**src/rtl/arith_pkg.sv**
```systemverilog
// arith_pkg: operation and FSM state encodings shared by the sequential
// arithmetic unit and its testbench-facing top level.
package arith_pkg;

  typedef enum logic [1:0] {
    OP_ADD = 2'b00,
    OP_SUB = 2'b01,
    OP_MUL = 2'b10,
    OP_DIV = 2'b11
  } op_e;

  typedef enum logic [1:0] {
    IDLE = 2'b00,
    CALC = 2'b01,
    DONE = 2'b10
  } state_e;

endpackage

```
**src/rtl/seq_muldiv_core.sv**
```systemverilog
// seq_muldiv_core: iteration down-counter plus one shared 2*WIDTH shift
// register used for both shift-add multiply (LSB first) and restoring divide
// (MSB first). The divide step is only built when ARITH_DIV_EN is defined.
// The *_next outputs present the value after the current step so the top can
// capture the final answer on the edge that ends the last CALC cycle.
module seq_muldiv_core #(
  parameter int WIDTH = 4
) (
  input  logic               clk,
  input  logic               reset_n,
  input  logic               load,
  input  logic               step,
`ifdef ARITH_DIV_EN
  input  logic               is_div,
`endif
  input  logic [WIDTH-1:0]   a,
  input  logic [WIDTH-1:0]   b,
  output logic               last,
`ifdef ARITH_DIV_EN
  output logic [WIDTH-1:0]   quo_next,
  output logic [WIDTH-1:0]   rem_next,
`endif
  output logic [2*WIDTH-1:0] prod_next
);

  localparam int CW = $clog2(WIDTH + 1);

  logic [CW-1:0]      cnt;
  // {high half, low half}: mul -> {partial product, multiplier},
  // div -> {partial remainder, dividend/quotient}
  logic [2*WIDTH-1:0] acc;
  logic [WIDTH-1:0]   opnd;
  logic [WIDTH:0]     mul_sum;
  logic [2*WIDTH-1:0] step_next;

  assign last      = (cnt == CW'(1));
  assign mul_sum   = {1'b0, acc[2*WIDTH-1:WIDTH]} +
                     (acc[0] ? {1'b0, opnd} : {(WIDTH+1){1'b0}});
  assign prod_next = {mul_sum, acc[WIDTH-1:1]};

`ifdef ARITH_DIV_EN
  logic           is_div_q;
  logic [WIDTH:0] div_shift;
  logic [WIDTH:0] div_diff;
  logic           q_bit;

  // Borrow out of the trial subtraction means the divisor did not fit.
  assign div_shift = {acc[2*WIDTH-1:WIDTH], acc[WIDTH-1]};
  assign div_diff  = div_shift - {1'b0, opnd};
  assign q_bit     = ~div_diff[WIDTH];
  assign rem_next  = q_bit ? div_diff[WIDTH-1:0] : div_shift[WIDTH-1:0];
  assign quo_next  = {acc[WIDTH-2:0], q_bit};
  assign step_next = is_div_q ? {rem_next, quo_next} : prod_next;
`else
  assign step_next = prod_next;
`endif

  // Load operands on accept, then advance one bit per CALC cycle.
  always_ff @(posedge clk) begin
    if (!reset_n) begin
      cnt  <= '0;
      acc  <= '0;
      opnd <= '0;
`ifdef ARITH_DIV_EN
      is_div_q <= 1'b0;
`endif
    end else if (load) begin
      cnt <= CW'(WIDTH);
`ifdef ARITH_DIV_EN
      is_div_q <= is_div;
      acc      <= {{WIDTH{1'b0}}, (is_div ? a : b)};
      opnd     <= is_div ? b : a;
`else
      acc  <= {{WIDTH{1'b0}}, b};
      opnd <= a;
`endif
    end else if (step) begin
      cnt <= cnt - CW'(1);
      acc <= step_next;
    end
  end

endmodule

```
**src/rtl/seq_arithmetic_unit.sv**
```systemverilog
// seq_arithmetic_unit: multi-cycle add/sub/mul/div with start/done handshake.
// Add/sub finish in one cycle; mul/div iterate WIDTH cycles in seq_muldiv_core.
// Optional macro ARITH_DIV_EN builds the divider; without it op=11 completes
// immediately with overflow=1 to flag the op as unsupported.
//
// state | meaning
// IDLE  | waiting for start; outputs hold last results
// CALC  | mul/div iterating, one bit per cycle
// DONE  | done pulse cycle, back to IDLE next
module seq_arithmetic_unit
  import arith_pkg::*;
#(
  parameter int WIDTH = 4
) (
  input  logic               clk,
  input  logic               reset_n,
  input  logic               start,
  input  logic [1:0]         op,
  input  logic [WIDTH-1:0]   a,
  input  logic [WIDTH-1:0]   b,
  output logic               busy,
  output logic               done,
  output logic [2*WIDTH-1:0] result,
  output logic [WIDTH-1:0]   remainder,
  output logic               carry,
  output logic               overflow,
  output logic               div_by_zero
);

  state_e             state;
  logic [WIDTH:0]     add_sum;
  logic [WIDTH:0]     sub_diff;
  logic               core_load;
  logic               core_step;
  logic               core_last;
  logic [2*WIDTH-1:0] prod_next;
`ifdef ARITH_DIV_EN
  op_e                op_q;
  logic [WIDTH-1:0]   quo_next;
  logic [WIDTH-1:0]   rem_next;
`endif

  // Top bit of sub_diff is the borrow, i.e. a < b.
  assign add_sum   = {1'b0, a} + {1'b0, b};
  assign sub_diff  = {1'b0, a} - {1'b0, b};
  assign core_load = (state == IDLE) && start;
  assign core_step = (state == CALC);

  seq_muldiv_core #(.WIDTH(WIDTH)) u_core (
    .clk       (clk),
    .reset_n   (reset_n),
    .load      (core_load),
    .step      (core_step),
`ifdef ARITH_DIV_EN
    .is_div    (op == OP_DIV),
    .quo_next  (quo_next),
    .rem_next  (rem_next),
`endif
    .a         (a),
    .b         (b),
    .last      (core_last),
    .prod_next (prod_next)
  );

  // Handshake FSM with registered results and status.
  always_ff @(posedge clk) begin
    if (!reset_n) begin
      state       <= IDLE;
      busy        <= 1'b0;
      done        <= 1'b0;
      result      <= '0;
      remainder   <= '0;
      carry       <= 1'b0;
      overflow    <= 1'b0;
      div_by_zero <= 1'b0;
`ifdef ARITH_DIV_EN
      op_q        <= OP_ADD;
`endif
    end else begin
      done <= 1'b0;
      case (state)
        IDLE: begin
          if (start) begin
            busy        <= 1'b1;
            result      <= '0;
            remainder   <= '0;
            carry       <= 1'b0;
            overflow    <= 1'b0;
            div_by_zero <= 1'b0;
`ifdef ARITH_DIV_EN
            op_q        <= op_e'(op);
`endif
            case (op_e'(op))
              OP_ADD: begin
                result <= {{(WIDTH-1){1'b0}}, add_sum};
                carry  <= add_sum[WIDTH];
                state  <= DONE;
                done   <= 1'b1;
              end
              OP_SUB: begin
                result <= {{WIDTH{1'b0}}, sub_diff[WIDTH-1:0]};
                carry  <= sub_diff[WIDTH];
                state  <= DONE;
                done   <= 1'b1;
              end
              OP_MUL: state <= CALC;
              OP_DIV: begin
`ifdef ARITH_DIV_EN
                if (b == '0) begin
                  result      <= {{WIDTH{1'b0}}, {WIDTH{1'b1}}};
                  remainder   <= a;
                  div_by_zero <= 1'b1;
                  state       <= DONE;
                  done        <= 1'b1;
                end else begin
                  state <= CALC;
                end
`else
                overflow <= 1'b1;
                state    <= DONE;
                done     <= 1'b1;
`endif
              end
              default: state <= IDLE;
            endcase
          end
        end
        CALC: begin
          if (core_last) begin
            state <= DONE;
            done  <= 1'b1;
`ifdef ARITH_DIV_EN
            if (op_q == OP_DIV) begin
              result    <= {{WIDTH{1'b0}}, quo_next};
              remainder <= rem_next;
            end else begin
              result   <= prod_next;
              overflow <= |prod_next[2*WIDTH-1:WIDTH];
            end
`else
            result   <= prod_next;
            overflow <= |prod_next[2*WIDTH-1:WIDTH];
`endif
          end
        end
        DONE: begin
          state <= IDLE;
          busy  <= 1'b0;
        end
        default: begin
          state <= IDLE;
          busy  <= 1'b0;
        end
      endcase
    end
  end

endmodule

```
**config.mk**
```make
export PLATFORM = ihp-sg13g2
export DESIGN_NAME = seq_arithmetic_unit
export DESIGN_NICKNAME = d
export VERILOG_FILES = /design/src/rtl/arith_pkg.sv /design/src/rtl/seq_muldiv_core.sv /design/src/rtl/seq_arithmetic_unit.sv
export SDC_FILE = /design/constraint.sdc
export NUM_CORES = 1
export LEC_CHECK = 0
export BUFFER_PORTS_ARGS = -buffer_cell sg13g2_buf_2
export CAP_MARGIN = 30
export CORE_ASPECT_RATIO = 1.4
export CORE_MARGIN = 35
export CORE_UTILIZATION = 40
export DETAILED_ROUTE_END_ITERATION = 10
export SYNTH_ARGS = -nofsm -noshare
export SYNTH_HDL_FRONTEND = slang
export SYNTH_SLANG_ARGS = --single-unit
```
**constraint.sdc**
```tcl
create_clock -name clk -period 2.7 [get_ports clk]
set_input_delay 0 -clock clk [delete_from_list [all_inputs] [get_ports clk]]
set_output_delay 0 -clock clk [all_outputs]
set_load 0.03 [all_outputs]
```
== After elaboration in Yosys (flattened, before gate mapping) ==
Index checks and enable logic that the tools add are counted.

* Word-level logic and storage cells: 60
* Output and inout bits: 17
* ROM bits: 0
* Memory bits (writable): 0
* Memories: 0
* Bits of input ports: 13
* Bits in registers: 29
* Latch bits: 0

* Shift operators: 0
* Bitwise operators: 2
* $lt $le $gt $ge: 0
* Eq/ne operators: 7
* Reductions and logical operators: 12
* $add $sub $neg: 4
* Multipliers: 0
* Mux-type cells: 24
* Divide/modulo/power cells: 0

{| class="wikitable"
|+ Operators by type and width
! operator !! number
|-
| $mux 8 || 2
|-
| $pmux 8 s2 || 1
|-
| $mux 4 || 3
|-
| $add 4x4->5 || 2
|-
| $pmux 5 s2 || 1
|-
| $pmux 1 s2 || 4
|-
| $pmux 2 s2 || 2
|-
| $mux 1 || 7
|-
| $mux 3 || 2
|-
| $reduce_and 2->1 || 3
|-
| $sub 4x4->5 || 1
|-
| $eq 2x1->1 const B || 2
|-
| $eq 2x2->1 const B || 2
|-
| $logic_not 2->1 || 2
|-
| $mux 2 || 2
|-
| $reduce_bool 2->1 || 2
|-
| $reduce_or 4->1 || 1
|-
| $eq 3x1->1 const B || 1
|-
| $reduce_and 3->1 || 1
|-
| $reduce_or 3->1 || 1
|-
| $sub 3x1->3 const B || 1
|-
| $ne 2x1->1 const B || 1
|-
| $ne 2x2->1 const B || 1
|-
| $not 1->1 || 2
|-
| other kinds (2) || 2
|}

== Longest topological paths before layout ==
Gate-level depths: netlist of run 1.

* Depth after elaboration: 5
* Depth in mapped cells: 7

== Modules after synthesis ==
Synthesis of run 1 repeated with hierarchy kept, for this count alone.

* Cell total of the unflattened synthesis: 271
* Area, all modules: 3764.7 µm²

{| class="wikitable"
|+ By module, submodules not included
! module !! sequential area each (µm²) !! cells an instance !! times used !! area each (µm²)
|-
| seq_muldiv_core || 734.8 || 139 || 1 || 1943.2
|-
| seq_arithmetic_unit || 685.8 || 132 || 1 || 1821.5
|}

== Worst setup path after synthesis of run 1 ==
No wires, ideal clock.

* Path kind: register to register
* From: reg u_core.opnd[1]
* To: reg result[6]
* Arrival time: 0.902 ns
* Required time: 2.581 ns
* Stages on the path, launching flop included: 7
* Setup time: 0.119 ns
* Setup slack: 1.679 ns
* Cell sequence: dfrbpq_1 -> a22oi_1 -> o21ai_1 -> o21ai_1 -> mux2_2 -> mux2_1 -> nand2_2

* Longest elaborated chain between the ends: 4

{| class="wikitable"
|+ Ends and longest elaborated chain
! element !! RTL line !! RTL
|-
| start, declared || seq_muldiv_core.sv:32 || <nowiki>logic [WIDTH-1:0] opnd;</nowiki>
|-
| start signal, assigned || seq_muldiv_core.sv:63 || <nowiki>opnd <= '0;</nowiki>
|-
| start signal, assigned || seq_muldiv_core.sv:75 || <nowiki>opnd <= a;</nowiki>
|-
| $mux 4 || seq_muldiv_core.sv:38 || <nowiki>(acc[0] ? {1'b0, opnd} : {(WIDTH+1){1'b0}});</nowiki>
|-
| $add 4x4->5 || seq_muldiv_core.sv:37 || <nowiki>assign mul_sum = {1'b0, acc[2*WIDTH-1:WIDTH]} +</nowiki>
|-
| $mux 8 || seq_arithmetic_unit.sv:129 || <nowiki>if (core_last) begin</nowiki>
|-
| $pmux 8 s2 || seq_arithmetic_unit.sv:81 || <nowiki>case (state)</nowiki>
|-
| end signal, assigned || seq_arithmetic_unit.sv:95 || <nowiki>result <= {{(WIDTH-1){1'b0}}, add_sum};</nowiki>
|-
| end signal, assigned || seq_arithmetic_unit.sv:101 || <nowiki>result <= {{WIDTH{1'b0}}, sub_diff[WIDTH-1:0]};</nowiki>
|-
| end signal, assigned || seq_arithmetic_unit.sv:141 || <nowiki>result <= prod_next;</nowiki>
|-
| end, declared || seq_arithmetic_unit.sv:23 || <nowiki>output logic [2*WIDTH-1:0] result,</nowiki>
|}

Every way passes these cells. The select of a mux whose other input is x is not followed.
A chain may end at the register's enable or synchronous reset.

== Worst setup path in the final report of run 1 ==
* From: reg state[0]
* To: reg result[3]

* Longest elaborated chain between the ends: 3
* Elaborated cells between the ends (all ways): 7
* Classes of those cells: eq/ne (3); mux (1); reduce/logical (3)

{| class="wikitable"
|+ Ends and longest elaborated chain
! element !! RTL line !! RTL
|-
| start, declared || seq_arithmetic_unit.sv:30 || <nowiki>state_e state;</nowiki>
|-
| start signal, assigned || seq_arithmetic_unit.sv:68 || <nowiki>state <= IDLE;</nowiki>
|-
| start signal, assigned || seq_arithmetic_unit.sv:97 || <nowiki>state <= DONE;</nowiki>
|-
| start signal, assigned || seq_arithmetic_unit.sv:103 || <nowiki>state <= DONE;</nowiki>
|-
| $eq 2x1->1 or $logic_not 2->1 (tied branches) || seq_arithmetic_unit.sv:81 ||
|-
| $ne 2x1->1 (no source line), or another cell as far along || - ||
|-
| $reduce_and 3->1 (no source line) || - ||
|}

Parallel ways exist; a longest one is shown, timed or not.

==> impl_metrics.yaml, run 1 <==
run_status:
  status: "complete, no violations"
setup_path:
  cp.arrival_ns: 1.41
  regToRegEndpoint: "result[3]"
  worstPathRequired_ns: 2.79
  worstReg2RegStart: "state[0]"
  endpoint_kind: "register"
  reg2reg_depth: 7
  crit_type: "reg2reg"
  cp-endpoint: "result[3]"
  crit_path_start: "state[0]"
  crit_fanout: 8
  start_kind: "register"
  r2r_slack_ns: 1.37
yosys:
  synth_cell_types: 34
  syn_area_sq_mm: 0.00331
  synth-seq-cells: 29
  seq_area_frac_synth_pct: 42.9
  syn_inst: 224
  avgSynthCellArea_sq_um: 14.8
  synth_warnings: 1
detailed_routing:
  wl_metal4_um: 110
  dr_wl_metal3_um: 2930
  wl_metal2_um: 3890
  drt_iter0_drc: 108
  wl_per_cell_um: 24.1
  drc_errors: 0
  wl_um: 6930
  ant_nets: 0
  dr.pass1.iters: 4
  viasPerCell: 5.70
  vias: 1642
sta:
  maxSlewViolCount: 0
  finClkSkew_ns: 0.00303
  period_share_pct: 49.1
  setup_viol: 0
  slew_headroom_pct: 87.7
  max_freq_mhz: 755
  hold_violations: 0
  worstMarginPinSlew_ns: 0.309
  drv_fanout: 0
  grt_setup_unrepaired: "no"
  setup_ws_ns: 1.37
  fin_crit_ns: 1.33
  holdWs_ns: 0.0101
  fin_tns_setup_ns: 0
cts:
  clock-sinks: 29
  htreeDepth: 3
  numCtsBuffers: 9
  tritoncts: "done"
  insertion_delay_ns: 0.22
  clk_pin_slew_ns: 0.04
  clock_path_buffers: 2
  clockRootBuffer: "buf_4"
power_and_ir_drop:
  switching_share_pct: 20.1
  pwr_density_cell_mw_per_mm2: 253
  p_seq_share_pct: 63.7
  clkPwrFrac_pct: 23.2
  vdd_ir_drop_max_uv: 3040
  combPwrFrac_pct: 13.1
  power.internal_mw: 0.780
  p_switching_mw: 0.196
  p_leak_nw: 256
die:
  start_util_pct: 42.3
  io_pins: 30
  core-area_sq_mm: 0.00784
  rows: 27
  fp.dieH_um: 178
  nWellTaps: 0
  die_w_um: 147
  dieArea_sq_mm: 0.0261
final_layout:
  area_delta_synth_final_pct: 16.6
  drive_gt1_share_pct: 13.2
  fin_nets: 300
  utilization_pct: 49.3
  antennaDiodeCount: 0
  fin_cells: 288
  layout_common_cells: "29 x dfrbpq_1, 29 x tiehi, 27 x nand2_1"
min_path:
  hold_class: "in2reg"
global_route:
  grt_pass1_vias: 1664
  grt_max_degree: 9
  grt_antenna_before_repair: 0
  grt_pass1_wl_um: 10700
  track_usage_pct: 3.72
  grt_remaining_overflow: 0
flow_run:
  cap_viol_max_count: 0
place:
  pre_cts_ws_ns: 1.42
  place.detailed.hpwl_um: 5480
  placed_cells: 273
  gp_congestion: 0.504
  io_buffers: 24
## layout make-up
cell class | count | area [sq um]
clock buffer | 9 | 131
clock inverter | 3 | 16.3
fill | 504 | 3970
inverter | 8 | 43.5
multi-input combinational | 168 | 1670
sequential | 29 | 1420
tie | 34 | 247
timing repair buffer | 37 | 339
## critical path, stage by stage (launching register included)
cell and delay [ns]:
dfrbpq_1 0.20, nand2b_1 0.12, buf_1 0.17, a21oi_2 0.17, buf_1 0.19, and4_1 0.19, a22oi_1 0.08, o21ai_1 0.06
## cell usage after synthesis
library cell / n / share of area (%)
buf_4: 2 / 0.88
nand3_1: 7 / 1.9
nor3_1: 9 / 2.5
tielo: 1 / 0.22
a22oi_1: 8 / 2.6
or4_1: 1 / 0.44
tiehi: 1 / 0.22
or3_2: 1 / 0.44
inv_1: 8 / 1.3
nor2_1: 19 / 4.2
a21oi_1: 25 / 6.8
mux2_2: 1 / 0.60
buf_2: 7 / 1.9
and2_1: 2 / 0.55
nand4_1: 3 / 0.99
nor2b_1: 5 / 1.4
nand2_2: 1 / 0.33
a21o_1: 3 / 1.2
and3_1: 1 / 0.38
a221oi_1: 6 / 2.6
mux2_1: 3 / 1.6
dfrbpq_1: 29 / 43
or2_1: 1 / 0.27
or3_1: 1 / 0.38
a21oi_2: 1 / 0.44
xor2_1: 5 / 2.2
nand2b_1: 4 / 1.1
buf_8: 1 / 0.71
nor2_2: 1 / 0.33
and4_1: 1 / 0.44
o21ai_1: 20 / 5.5
nand2_1: 27 / 5.9
buf_1: 7 / 1.5
xnor2_1: 12 / 5.3
## metal layers
metal	up-vias	share of wire [%]	track usage, %
Metal1	888	-	-
Metal2	739	56	10.0
Metal3	15	42	5.40
Metal4	0	1.6	0
Metal5	-	0	0
## cell families (layout without fill, tap and decap cells)
family,count (synthesis),in the layout,share of synthesized area [%]
mux,4,4,2.25
flops,29,29,42.9
other cells,2,34,0.438
compound gates,63,63,19.2
simple gates,84,84,21.5
buf+inv,25,57,6.35
xor+xnor,17,17,7.45
## metrics by stage
stage	total power, mW	cell area, sq um
floorplan	0.717	3550
global placement	0.752	3670
detailed placement	0.753	3670
CTS	0.982	3860
global route	1.02	3860
finish	0.976	3860
## registers in the layout, indices dropped and copies added (netlist names)
| register | flops |
|---|---|
| busy | 1 |
| carry | 1 |
| done | 1 |
| overflow | 1 |
| result | 8 |
| state | 2 |
| u_core.acc | 8 |
| u_core.cnt | 3 |
| u_core.opnd | 4 |
## what timing repair did
item / in CTS / in global routing
setup buffers: 0 / 0
hold endpoints to repair: 3 / 0
hold buffers: 3 / 0
resized for setup: 0 / 0
## how the worst min path moves through the flow
stage	from	to	slack [ns]	cells after the start
after floorplan	a[0]	u_core.opnd[0]	0.11	2
after global placement	a[1]	u_core.opnd[1]	0.21	3
after detailed placement	a[1]	u_core.opnd[1]	0.21	3
after CTS	b[3]	u_core.acc[3]	0.002	3
after global routing	a[0]	u_core.opnd[0]	0.006	3
final	start	state[1]	0.01	3
## power groups by stage
stage / combinational (mW) / clock [mW] / sequential [mW]
2_1_floorplan: 0.0841 / 0 / 0.633
5_1_grt: 0.143 / 0.250 / 0.624
4_1_cts: 0.128 / 0.233 / 0.622
6_report: 0.128 / 0.227 / 0.622
3_5_place_dp: 0.124 / 0 / 0.628
3_3_place_gp: 0.124 / 0 / 0.628
Power figures use the tool's default switching activity.
==> inputs of run 2 (changes only) <==
clock period = 1.3 ns   (was 2.7 ns; I/O delays follow)
==> impl_metrics.yaml, run 2 (synthesized netlist as in run 1, its figures left out) <==
run_status:
  status: "complete, no violations"
place:
  pre_cts_ws_ns: 0.152
  gp_congestion: 0.504
  place.detailed.hpwl_um: 5570
  io_buffers: 24
final_layout:
  regArea_sq_mm: 0.00142
  top_regs: "result: 8 flops, u_core.acc: 8 flops, u_core.opnd: 4 flops"
  fillers: 477
  antennaDiodeCount: 0
  fin_nets: 307
  drive_gt1_share_pct: 13.2
  area_delta_synth_final_pct: 18.8
  multi_input_area_sq_mm: 0.00167
  layout_common_cells: "29 x dfrbpq_1, 29 x tiehi, 27 x nand2_1"
sta:
  max_freq_mhz: 843
  hold_violations: 0
  drv_fanout: 0
  setup_viol: 0
  worstMarginPinSlew_ns: 0.302
  grt_setup_unrepaired: "no"
  holdWs_ns: 0.00804
  finClkSkew_ns: 0.00572
  fin_tns_setup_ns: 0
  slew_headroom_pct: 87.9
  setup_ws_ns: 0.113
  maxSlewViolCount: 0
  period_share_pct: 91.3
  fin_crit_ns: 1.19
cts:
  clock_path_buffers: 2
  clk_pin_slew_ns: 0.04
  numCtsBuffers: 9
  htreeDepth: 3
  clock-sinks: 29
  tritoncts: "done"
  clockRootBuffer: "buf_4"
  insertion_delay_ns: 0.22
  cts_setup_buffers: 0
setup_path:
  cpMostUsedCell: "o21ai_1"
  worstPathRequired_ns: 1.40
  critPathTopFamily: "compound AO/OA/AOI/OAI gates"
  cp.arrival_ns: 1.28
  path_buf_inv: 0
  start_kind: "register"
  slowest_delay_ns: 0.26
  critPathSlowestCell: "mux2_2"
  crit_fanout: 5
  crit_type: "reg2reg"
  crit_chain: "a22oi_1 -> o21ai_1 -> o21ai_1 -> mux2_2 -> xnor2_1 -> a21oi_1"
  endpoint_kind: "register"
global_route:
  grt_pass1_vias: 1700
  grt_pass1_wl_um: 10800
  track_usage_pct: 3.79
  grt_remaining_overflow: 0
  grt_antenna_before_repair: 0
  grt_max_degree: 9
die:
  dieArea_sq_mm: 0.0261
  start_util_pct: 42.3
  rows: 27
  nWellTaps: 0
  fp.dieH_um: 178
  core-area_sq_mm: 0.00784
  die_w_um: 147
  io_pins: 30
power_and_ir_drop:
  total_power_mw: 2.06
  pwr_density_cell_mw_per_mm2: 523
  vdd_ir_drop_max_uv: 4280
  p_leak_nw: 257
detailed_routing:
  vias: 1726
  wl_um: 6940
  wl_per_cell_um: 23.5
  drt_iter0_drc: 149
  wl_metal2_um: 3690
  drc_errors: 0
  viasPerCell: 5.85
  top_layer: "Metal4"
  wl_metal4_um: 288
  dr_wl_metal3_um: 2960
  dr.pass1.iters: 4
  ant_nets: 0
flow_run:
  cap_viol_max_count: 0
min_path:
  hold_class: "in2reg"
==> run 2: worst paths after layout <==
| check | start | endpoint | slack, ns | cells after the start |
|---|---|---|---|---|
| worst max-delay path | u_core.opnd[1] | u_core.acc[6] | 0.11 | 6 |
| worst min-delay path | b[3] | u_core.acc[3] | 0.008 | 3 |
| worst min register to register | result[5] | result[5] | 0.30 | 2 |
| worst max register to register | u_core.opnd[1] | u_core.acc[6] | 0.11 | 6 |
==> run 2: tightest hold or removal path: stages <==
cell,delay (ns)
buf_2,0.10
nand2_1,0.04
a21oi_1,0.05
==> run 2: cell type report <==
type	count	share of cell area, %
multi-input cells	168	42.4
flip-flops and latches	29	36.1
repair buffers	44	10.4
tie cells	34	6.27
clock buffers	9	3.32
inverters	8	1.11
clock inverters	3	0.415
==> run 2: timing repair <==
action                                 CTS  global route
gates resized for setup                  0             0
endpoints found under the hold margin    6             0
hold buffers                             5             0
==> run 2: per-stage QoR <==
stage | std cells | util, % | instance area [sq um]
2_1_floorplan | 256 | - | 3550
3_3_place_gp | 278 | 47.3 | 3710
3_5_place_dp | 278 | 47.3 | 3710
4_1_cts | 295 | 50.2 | 3940
5_1_grt | 295 | 50.2 | 3940
6_report | 295 | 50.2 | 3940
==> run 2: metal layers <==
metal,vias up,global-route usage (%)
Metal1,901,-
Metal2,775,10.1
Metal3,50,5.56
Metal4,0,0
Metal5,-,0
==> run 2: where the power goes <==
group | switching [mW] | internal (mW)
registers | 0.0245 | 1.27
logic | 0.172 | 0.101
clock network | 0.237 | 0.260
total | 0.434 | 1.63
==> inputs of run 3 (changes only) <==
ABC_AREA = 1   (was unset)
CAP_MARGIN = 10   (was 30)
==> impl_metrics.yaml, run 3 <==
sta:
  period_share_pct: 85.7
  hold_violations: 0
  setup_ws_ns: 0.185
  drv_fanout: 0
  slew_headroom_pct: 91.9
  worstMarginPinSlew_ns: 0.202
  grt_setup_unrepaired: "no"
  fin_crit_ns: 1.11
  max_freq_mhz: 897
  finClkSkew_ns: 0.00312
  maxSlewViolCount: 0
  fin_tns_setup_ns: 0
  setup_viol: 0
setup_path:
  slowest_delay_ns: 0.27
  cpMostUsedCell: "a21oi_1"
  critPathTopFamily: "simple AND/OR/NAND/NOR gates"
  cp.arrival_ns: 1.20
  endpoint_kind: "register"
  worstPathRequired_ns: 1.39
  crit_fanout: 8
  crit_chain: "nand2_2 -> nor2b_2 -> a21oi_1 -> nand2b_1 -> nand2_2 -> a21oi_1 -> nand2b_1 -> a21oi_1"
  r2r_slack_ns: 0.19
  path_buf_inv: 0
  critPathSlowestCell: "dfrbpq_1"
  crit_type: "reg2reg"
  start_kind: "register"
yosys:
  synthFlopType: "dfrbpq_1"
  synth_warnings: 1
  synthMostInstantiatedCell: "dfrbpq_1"
  avgSynthCellArea_sq_um: 14.2
  seq_area_frac_synth_pct: 46.2
  synth_top_area_share_pct: 46.2
  synth_area_leader_cell: "dfrbpq_1"
  synth-seq-cells: 29
  syn_inst: 216
  synth_cell_types: 27
  synth_common_cells: "29 x dfrbpq_1, 25 x a21oi_1, 23 x nand2_1"
  syn_area_sq_mm: 0.00307
  synthTopCellsByArea: "dfrbpq_1 46%, a21oi_1 7.4%, o21ai_1 6.5%"
final_layout:
  top_regs: "result: 8 flops, u_core.acc: 8 flops, u_core.opnd: 4 flops"
  antennaDiodeCount: 0
  layout_common_cells: "29 x dfrbpq_1, 29 x tiehi, 25 x a21oi_1"
  fin_nets: 299
  fillers: 434
  drive_gt1_share_pct: 18.1
  area_delta_synth_final_pct: 21.2
die:
  die_w_um: 144
  io_pins: 30
  rows: 26
  fp.dieH_um: 174
  nWellTaps: 0
  core-area_sq_mm: 0.00726
  dieArea_sq_mm: 0.0250
  start_util_pct: 42.3
global_route:
  track_usage_pct: 3.35
  grt_antenna_before_repair: 0
  grt_max_degree: 9
  grt_pass1_wl_um: 9290
  grt_pass1_vias: 1495
  grt_remaining_overflow: 0
flow_run:
  cap_viol_max_count: 0
detailed_routing:
  dr.pass1.iters: 4
  drt_iter0_drc: 50
  drc_errors: 0
  vias: 1455
  ant_nets: 0
  viasPerCell: 5.07
  wl_per_cell_um: 20.5
  wl_um: 5880
cts:
  cts_setup_buffers: 0
  tritoncts: "done"
  insertion_delay_ns: 0.22
  clk_pin_slew_ns: 0.04
  clock_path_buffers: 2
  clockRootBuffer: "buf_4"
  clock-sinks: 29
  htreeDepth: 3
  numCtsBuffers: 9
  cts_resized: 0
  postCtsHoldBufs: 4
power_and_ir_drop:
  vdd_ir_drop_max_uv: 14100
  p_leak_nw: 236
  pwr_density_cell_mw_per_mm2: 546
place:
  io_buffers: 24
  pre_cts_ws_ns: 0.204
  gp_congestion: 0.501
  place.detailed.hpwl_um: 4910
run_status:
  status: "complete, no violations"
min_path:
  hold_class: "in2reg"
run 3: cell count changes in the layout (fill, tap and decap cells not counted), moves of 4 or more:
| cell | previous run | this run |
|---|---|---|
| nand2_1 | 27 | 23 |
| buf_1 | 14 | 9 |
| inv_1 | 11 | 21 |
| nor3_1 | 9 | 3 |
| nand2_2 | 1 | 10 |
| xnor2_1 | 12 | 5 |
| a22oi_1 | 8 | 0 |
| nand3_1 | 7 | 13 |
| nand2b_1 | 4 | 10 |
run 3: logic make-up after synthesis:
kind of cell    after synthesis  synth area share, %
simple gates                 93                 26.4
compound gates               53                 16.6
buf+inv                      32                 6.97
flops                        29                 46.2
xor+xnor                      7                 3.31
other cells                   2                0.473
run 3: final timing paths:
kind,start,to,cells after the start
worst max-delay path,u_core.acc[0],u_core.acc[7],8
worst max register to register,u_core.acc[0],u_core.acc[7],8
worst min-delay path,a[0],u_core.opnd[0],3
worst min register to register,busy,busy,2
run 3: stage by stage:
stage	cell area [sq um]	power (mW)	util (%)	cells	hold slack [ns]
after floorplan	3300	1.49	-	248	0.0994
after global placement	3510	1.56	48.3	271	0.204
after detailed placement	3510	1.57	48.3	271	0.210
after CTS	3720	2.05	51.2	287	0.0139
after global routing	3720	2.13	51.2	287	0.0254
final	3720	2.03	51.2	287	0.0183
run 3: tightest hold or removal path: cells and delay by family:
family	cells	cell delay, ns
buffers and inverters	2	0.13
AOI/OAI and AO/OA	1	0.07
run 3: cell type report:
class                   instances  area, sq um  area share (%)
clock buffers                   9          131            3.51
clock inverters                 3         16.3           0.439
inverters                      22          138            3.70
multi-input cells             153         1420            38.2
flip-flops and latches         29         1420            38.2
tie cells                      34          247            6.63
repair buffers                 37          348            9.36
run 3: metal layers:
layer	share of wire, %	GRT usage, %	vias up	routed length, um
Metal1	-	-	838	-
Metal2	59	8.52	606	3450
Metal3	40	5.23	11	2380
Metal4	0.83	0	0	49
Metal5	0	0	-	0
run 3: report_power, final:
| part | internal [mW] | switching, mW | total, mW |
|---|---|---|---|
| Combinational | 0.0964 | 0.166 | 0.262 |
| Clock | 0.259 | 0.214 | 0.473 |
| Sequential | 1.27 | 0.0211 | 1.30 |
| Total | 1.63 | 0.401 | 2.03 |
